### src/rtl/fifo_in_resp_pkg.sv
`default_nettype none
// ============================================================================
// Module : fifo_in_resp_pkg
// Brief  : Shared defaults and pointer/count types for the FIFO_in responder.
// Rev    : 1.0
// ============================================================================
package fifo_in_resp_pkg;

    localparam int C_DATA_WIDTH = 128;
    localparam int C_DEPTH      = 16;
    localparam int C_AF_MARGIN  = 2;

    localparam int PTR_W = $clog2(C_DEPTH);

    typedef logic [PTR_W-1:0] ptr_t;
    typedef logic [PTR_W:0]   cnt_t;

endpackage
`default_nettype wire

### src/rtl/fifo_in_mem.sv
`default_nettype none
// ============================================================================
// Module : fifo_in_mem
// Brief  : DEPTH x DATA_WIDTH storage, one sync write port, one registered read port.
// Rev    : 1.0
// ============================================================================
module fifo_in_mem
    import fifo_in_resp_pkg::*;
#(
    parameter int DATA_WIDTH = C_DATA_WIDTH,
    parameter int DEPTH      = C_DEPTH,
    parameter int ADDR_W     = $clog2(DEPTH)
) (
    input  logic                  clk,
    input  logic                  rst,
    input  logic                  wr_en,
    input  logic [ADDR_W-1:0]     wr_addr,
    input  logic [DATA_WIDTH-1:0] wr_data,
    input  logic                  rd_en,
    input  logic [ADDR_W-1:0]     rd_addr,
    output logic [DATA_WIDTH-1:0] rd_data
);

    logic [DATA_WIDTH-1:0] r_mem [DEPTH];
    logic [DATA_WIDTH-1:0] r_rd_data;

    // Array itself is never reset so it maps onto block RAM.
    always_ff @(posedge clk) begin
        if (wr_en) begin
            r_mem[wr_addr] <= wr_data;
        end
    end

    always_ff @(posedge clk) begin
        if (!rst) begin
            r_rd_data <= '0;
        end else if (rd_en) begin
            r_rd_data <= r_mem[rd_addr];
        end
    end

    assign rd_data = r_rd_data;

endmodule
`default_nettype wire

### src/rtl/fifo_in_responder.sv
`default_nettype none
// ============================================================================
// Module : fifo_in_responder
// Brief  : Responder-side sync FIFO with occupancy and sticky over/underflow.
// Rev    : 1.0
// ============================================================================
module fifo_in_responder
    import fifo_in_resp_pkg::*;
#(
    parameter int DATA_WIDTH = C_DATA_WIDTH,
    parameter int DEPTH      = C_DEPTH,
    parameter int AF_MARGIN  = C_AF_MARGIN
) (
    input  logic                    clk,
    input  logic                    rst,
    input  logic                    wr_en,
    input  logic                    rd_en,
    input  logic [DATA_WIDTH-1:0]   wr_data,
    output logic [DATA_WIDTH-1:0]   rd_data,
    output logic                    full,
    output logic                    empty,
    output logic                    almost_full,
    output logic [$clog2(DEPTH):0]  count,
    output logic                    overflow,
    output logic                    underflow
);

    localparam int c_PTR_W = $clog2(DEPTH);
    localparam int c_CNT_W = c_PTR_W + 1;
    localparam logic [c_CNT_W-1:0] c_FULL_LVL = c_CNT_W'(DEPTH);
    localparam logic [c_CNT_W-1:0] c_AF_LVL   = c_CNT_W'(DEPTH - AF_MARGIN);

    logic [c_PTR_W-1:0] r_wr_ptr;
    logic [c_PTR_W-1:0] r_rd_ptr;
    logic [c_CNT_W-1:0] r_count;
    logic               r_overflow;
    logic               r_underflow;

    logic w_full;
    logic w_empty;
    logic w_wr_acc;
    logic w_rd_acc;
    logic w_mem_we;
    logic w_mem_re;

    // Flags decode from the count register only, so they never see this cycle's requests.
    assign w_full   = (r_count == c_FULL_LVL);
    assign w_empty  = (r_count == '0);
    assign w_wr_acc = wr_en & ~w_full;
    assign w_rd_acc = rd_en & ~w_empty;
    assign w_mem_we = w_wr_acc & rst;
    assign w_mem_re = w_rd_acc & rst;

    always_ff @(posedge clk) begin
        if (!rst) begin
            r_wr_ptr    <= '0;
            r_rd_ptr    <= '0;
            r_count     <= '0;
            r_overflow  <= 1'b0;
            r_underflow <= 1'b0;
        end else begin
            if (w_wr_acc) begin
                r_wr_ptr <= r_wr_ptr + c_PTR_W'(1);
            end
            if (w_rd_acc) begin
                r_rd_ptr <= r_rd_ptr + c_PTR_W'(1);
            end
            case ({w_wr_acc, w_rd_acc})
                2'b10:   r_count <= r_count + c_CNT_W'(1);
                2'b01:   r_count <= r_count - c_CNT_W'(1);
                default: r_count <= r_count;
            endcase
            r_overflow  <= r_overflow  | (wr_en & w_full);
            r_underflow <= r_underflow | (rd_en & w_empty);
        end
    end

    fifo_in_mem #(
        .DATA_WIDTH (DATA_WIDTH),
        .DEPTH      (DEPTH),
        .ADDR_W     (c_PTR_W)
    ) u_mem (
        .clk     (clk),
        .rst     (rst),
        .wr_en   (w_mem_we),
        .wr_addr (r_wr_ptr),
        .wr_data (wr_data),
        .rd_en   (w_mem_re),
        .rd_addr (r_rd_ptr),
        .rd_data (rd_data)
    );

    assign full        = w_full;
    assign empty       = w_empty;
    assign almost_full = (r_count >= c_AF_LVL);
    assign count       = r_count;
    assign overflow    = r_overflow;
    assign underflow   = r_underflow;

endmodule
`default_nettype wire
### config.mk
export PLATFORM = asap7
export DESIGN_NAME = fifo_in_responder
export DESIGN_NICKNAME = d
export VERILOG_FILES = /design/src/rtl/fifo_in_resp_pkg.sv /design/src/rtl/fifo_in_mem.sv /design/src/rtl/fifo_in_responder.sv
export SDC_FILE = /design/constraint.sdc
export NUM_CORES = 2
export LEC_CHECK = 0
export BUFFER_PORTS_ARGS = -buffer_cell BUFx2_ASAP7_75t_R
export CAP_MARGIN = 40
export CORE_ASPECT_RATIO = 1.4
export CORE_MARGIN = 3
export CORE_UTILIZATION = 45
export CORNER = WC
export DETAILED_ROUTE_END_ITERATION = 10
export SLEW_MARGIN = 20
export SYNTH_ARGS = -nofsm -noshare
export SYNTH_HDL_FRONTEND = slang
export SYNTH_SLANG_ARGS = --single-unit
### constraint.sdc
# times in ps, capacitances in fF
create_clock -name clk -period 1260 [get_ports clk]
set_input_delay 63 -clock clk [delete_from_list [all_inputs] [get_ports clk]]
set_output_delay 63 -clock clk [all_outputs]
set_load 5 [all_outputs]
After elaboration in Yosys (flattened, before gate mapping)
Memories as Yosys holds them, arrays and structs flattened. A register that Yosys moved wholly into a read port is not among the register bits.
Index checks and enable logic that the tools add are counted.
W data, S select, Z words.
{"block": "totals", "ramBits": 2048, "out_inout_bits": 138, "memories": 1, "regBits": 15, "input_bits": 132, "word_cells": 30}
{"block": "classes", "eq_ne": 3, "mux": 3, "bitwise_logic": 10, "n_lt_le_gt_ge": 1, "n_reduce_logical": 3, "add_sub_neg": 4}
{"name": "u_mem.r_mem", "words": 16, "word_bits": 128, "read_ports": 1, "rd_clocked_by_memory_dff": 1, "write_ports": 1, "line_no": "fifo_in_mem.sv:24", "text": "logic [DATA_WIDTH-1:0] r_mem [DEPTH];"}
{"op": "$pmux W5 S2", "count": 1}
{"op": "$add A4 B1 Y4 const B", "count": 2}
{"op": "$and A1 B1 Y1", "count": 6}
{"op": "$add A5 B1 Y5 const B", "count": 1}
{"op": "$eq A5 B5 Y1 const B", "count": 1}
{"op": "$ge A5 B4 Y1 const B", "count": 1}
{"op": "$logic_not A5 Y1", "count": 1}
{"op": "$sub A5 B1 Y5 const B", "count": 1}
{"op": "$eq A2 B1 Y1 const B", "count": 1}
{"op": "$eq A2 B2 Y1 const B", "count": 1}
{"op": "$mux W1", "count": 2}
{"op": "$not A1 Y1", "count": 2}
{"op": "$or A1 B1 Y1", "count": 2}
{"op": "$reduce_bool A2 Y1", "count": 1}
{"op": "$logic_not A1 Y1", "count": 1}

Depth between registers and ports, before layout
{"block": "logic_depth", "depth_word": 6, "depth_mapped": 11, "ltp_nobuf": 10}

By module
From an unflattened synthesis, not the netlist that was laid out.
{"block": "hier_totals", "cells_unflattened": 10946, "area_unflattened_um2": 1411.359}
{"mod": "fifo_in_mem", "instances": 1, "area_each_um2": 1398.936, "cells_each": 10846}
{"mod": "fifo_in_responder", "instances": 1, "area_each_um2": 12.422, "cells_each": 100}

Worst setup path before layout
No wires, ideal clock.
{"block": "synth_timing", "path_kind": "reg-to-reg", "startpoint": "register r_count[2], in the netlist count[2]", "endpoint": "register r_count[3], in the netlist count[3]", "arrival_time_ps": 585.8, "setup_slack_ps": 645.6, "required_ps": 1231.3, "setup_ps": 28.7, "stages_incl_launch_ff": 12, "n_path_buf": 1, "path_cell_list": "DFFHQNx1 AND5x2 NOR2x1 BUFx2 AND2x2 FAx1 INVx1 FAx1 INVx1 OR3x1 NAND2x1 AO21x1"}
{"block": "synth_via", "elab_chain_len": 5}
{"item": "start: declaration", "line_no": "fifo_in_responder.sv:35", "text": "logic [c_CNT_W-1:0] r_count;"}
{"item": "start signal: assignment", "line_no": "fifo_in_responder.sv:69", "text": "2'b10: r_count <= r_count + c_CNT_W'(1);"}
{"item": "start signal: assignment", "line_no": "fifo_in_responder.sv:70", "text": "2'b01: r_count <= r_count - c_CNT_W'(1);"}
{"item": "start signal: assignment", "line_no": "fifo_in_responder.sv:71", "text": "default: r_count <= r_count;"}
{"item": "$logic_not A5 Y1 *", "line_no": "fifo_in_responder.sv:48", "text": "assign w_empty = (r_count == '0);"}
{"item": "net empty", "line_no": "fifo_in_responder.sv:21", "text": "output logic empty,"}
{"item": "$not A1 Y1 *", "line_no": "fifo_in_responder.sv:50", "text": "assign w_rd_acc = rd_en & ~w_empty;"}
{"item": "$and A1 B1 Y1 *", "line_no": "fifo_in_responder.sv:50"}
{"item": "$eq A2 B1 Y1 or $eq A2 B2 Y1 (tied branches)", "line_no": "fifo_in_responder.sv:68", "text": "case ({w_wr_acc, w_rd_acc})"}
{"item": "$pmux W5 S2 or $reduce_bool A2 Y1 (tied branches)"}
Mark *: on every way through the listed nets, which the timed path passes. The rest lies on a longest branch.
A chain may end at the register's enable or synchronous reset.

==> flow_summary.json <==
{
  "status": "complete, no violations",
  "rows": 247,
  "peakVddDrop_uv": 2140,
  "syn_nets": 11347,
  "fin_crit_ps": 787,
  "start_kind": "register",
  "rr_worst_depth": 7,
  "grt_first_pass_wirelength_mm": 51.7,
  "via_per_inst": 8.24,
  "fmax_ghz": 1.27,
  "cts_made_buffers": 116,
  "tritoncts": "done",
  "area_growth_pct": 3.65,
  "hold_depth": 5,
  "rsz0062_at_grt": "false",
  "setup_viol": 0,
  "die_x_um": 54.0,
  "cts_resized": 0,
  "cp_top_family": "buffers and inverters",
  "cp_common_cell": "OA211x2",
  "cp_cell_sequence": "BUFx5, BUFx6f, NAND2x1, OA211x2, OA33x2, AO21x1, OA211x2",
  "slew_headroom": 0.111,
  "grt_max_degree": 107,
  "num_vias": 96880,
  "clock_sinks": 2191,
  "diodes": 0,
  "slew_viol_final": 0,
  "drtIter0Drc": 2580,
  "power_mw": 5.56,
  "avgSynthCellArea_um2": 0.129,
  "drc_errors": 0,
  "fin_ws_ps": 473,
  "layout_common_cells": "2,187 x DFFHQNx1, 1,748 x AO21x1, 1,440 x NAND2x1",
  "die_h_um": 73.2,
  "crit_fanout": 86,
  "ctsRootBufferMaster": "BUFx16f",
  "track_usage": 0.103,
  "fin_nets": 11168,
  "hold_viol_final": 0,
  "crit_cells": 7,
  "htree_levels": 3,
  "layout_commonest_cell": "DFFHQNx1",
  "io_pins": 270,
  "wl_mm": 35.6,
  "post-dp-hpwl_mm": 20.1,
  "grt_pass1_vias": 85656,
  "cpPeakStageDelay_ps": 177,
  "port-buffer-count": 269,
  "path_clk_slew_ps": 27,
  "worstMarginPinSlew_ps": 284,
  "required_ps": 1396,
  "gr-usage-m2": 0.245,
  "ctsLongestPathBuffers": 3,
  "ys_seq_elements": 2191,
  "power_density_mw_per_mm2": 3700,
  "top_usage_layer": "M2",
  "fin_worst_skew_ps": 23.8,
  "ys_types": 30,
  "drive_above_1_share": 0.296,
  "worst-setup-path-type": "reg2reg",
  "fp.coreArea_mm2": 0.00319,
  "dieArea_mm2": 0.00395,
  "avgRoutedWirePerCell_um": 3.02,
  "grt_overflow": 0,
  "first_pass_iters": 6,
  "n_fill_cell": 15537,
  "gp_congestion": 0.561,
  "cp.arrival_ps": 922,
  "cpMaxStageDelayCell": "DFFHQNx3",
  "syn_area_mm2": 0.00145,
  "clock_latency_ps": 158,
  "grtUsagem4": 0.0208,
  "fin_crit_sh": 0.624,
  "syn_inst": 11213,
  "power_leakage_nw": 19300,
  "synth-seq-area-share": 0.441,
  "fin_setup_tns_ps": 0,
  "cap_violations": 0,
  "initial_core_util": 0.454,
  "preCtsSetupSlack_ps": 443,
  "grt_use_m3": 0.220,
  "yosys_warnings": 1,
  "crit_path_end_kind": "register",
  "hold_class": "in2reg",
  "antenna_left": 0,
  "cp_num_buf_inv": 2
}
==> metrics by stage <==
step           instance area [um^2]   util  hold WS, ps  cells
3_5_place_dp                   1400  0.438         96.3  11136
5_1_grt                        1500  0.470         15.1  11754
4_1_cts                        1500  0.468        0.152  11728
6_report                       1500  0.470         26.1  11754
2_1_floorplan                  1450      -         75.7  11213
3_3_place_gp                   1400  0.437         96.3  11124
==> metal layers <==
| metal | up-vias | routed length, um |
|---|---|---|
| M1 | 36677 | - |
| M2 | 54619 | 14000 |
| M3 | 5111 | 17700 |
| M4 | 469 | 3190 |
| M5 | 2 | 637 |
| M6 | 2 | 0 |
| M7 | - | 2 |
==> cells by family (layout without fill, tap and decap cells) <==
kind of cell / after synthesis / after routing / synth area share
AO/OA/AOI/OAI: 3597 / 3597 / 0.257
AND/OR/NAND/NOR: 3190 / 3190 / 0.193
buffers and inverters: 2226 / 2149 / 0.109
flip-flops: 2191 / 2191 / 0.441
XOR/XNOR: 7 / 7 / 0.000774
adder cells (fa/ha/maj): 2 / 2 / 0.000282
==> worst reg2reg max path: stages (launching register included) <==
cell,delay (ps)
DFFHQNx3,177
BUFx5,131
BUFx6f,172
NAND2x1,65
OA211x2,65
OA33x2,66
AO21x1,36
OA211x2,53
==> cell usage after synthesis, drive strengths merged <==
cell    count  area share
OA21      514       0.036
OA211    1050       0.084
OR2         2     0.00012
AO221      26      0.0026
OR4         9     0.00063
AOI21       1    0.000080
DFFHQN   2191        0.44
OR3        59      0.0036
AND4        5     0.00036
NAND2    1440       0.087
AND3       16     0.00097
INV      1070       0.032
FA          2     0.00028
AO21     1748        0.11
AOI211      1     0.00012
AND5        2     0.00028
XNOR2       7     0.00077
AO31        1     0.00016
AND2      425       0.026
AOI221     52      0.0073
OA33      204       0.021
BUF      1156       0.076
NOR2     1232       0.074
==> final timing paths <==
check / end / slack [ps] / startpoint
setup reg to reg: u_mem.rd_data[25] / 473 / r_rd_ptr[0]
setup / recovery: u_mem.rd_data[25] / 473 / r_rd_ptr[0]
hold reg to reg: u_mem.r_mem[9][16] / 97 / u_mem.r_mem[9][16]
hold / removal: u_mem.r_mem[5][71] / 26 / wr_data[71]
==> state kept, by name, summed over array words and instances (netlist names) <==
signal         cells
count              5
overflow           1
r_rd_ptr           4
r_wr_ptr           4
u_mem.r_mem     2048
u_mem.rd_data    128
underflow          1
==> power breakdown <==
| group | total (mW) | switching (mW) | internal, mW |
|---|---|---|---|
| sequential | 2.35 | 0.196 | 2.14 |
| clock | 1.51 | 0.580 | 0.931 |
| combinational | 1.70 | 0.843 | 0.849 |
| total | 5.56 | 1.62 | 3.92 |
==> repair_timing <==
item                                   in CTS  in global routing
endpoints found under the hold margin    2064                  0
hold buffers                              372                  0
setup buffers                               0                  0
==> area by class of cell <==
cell class                      instances  area (um^2)  share of cell area
Multi-Input combinational cell       6796          654               0.435
Sequential cell                      2191          639               0.425
Timing Repair Buffer                  859         75.3              0.0501
Clock buffer                          187         66.0              0.0439
Inverter                             1070         46.9              0.0312
Tap cell                              618         18.0              0.0120
Clock inverter                         33         4.05             0.00270
Power figures use the tool's default switching activity.
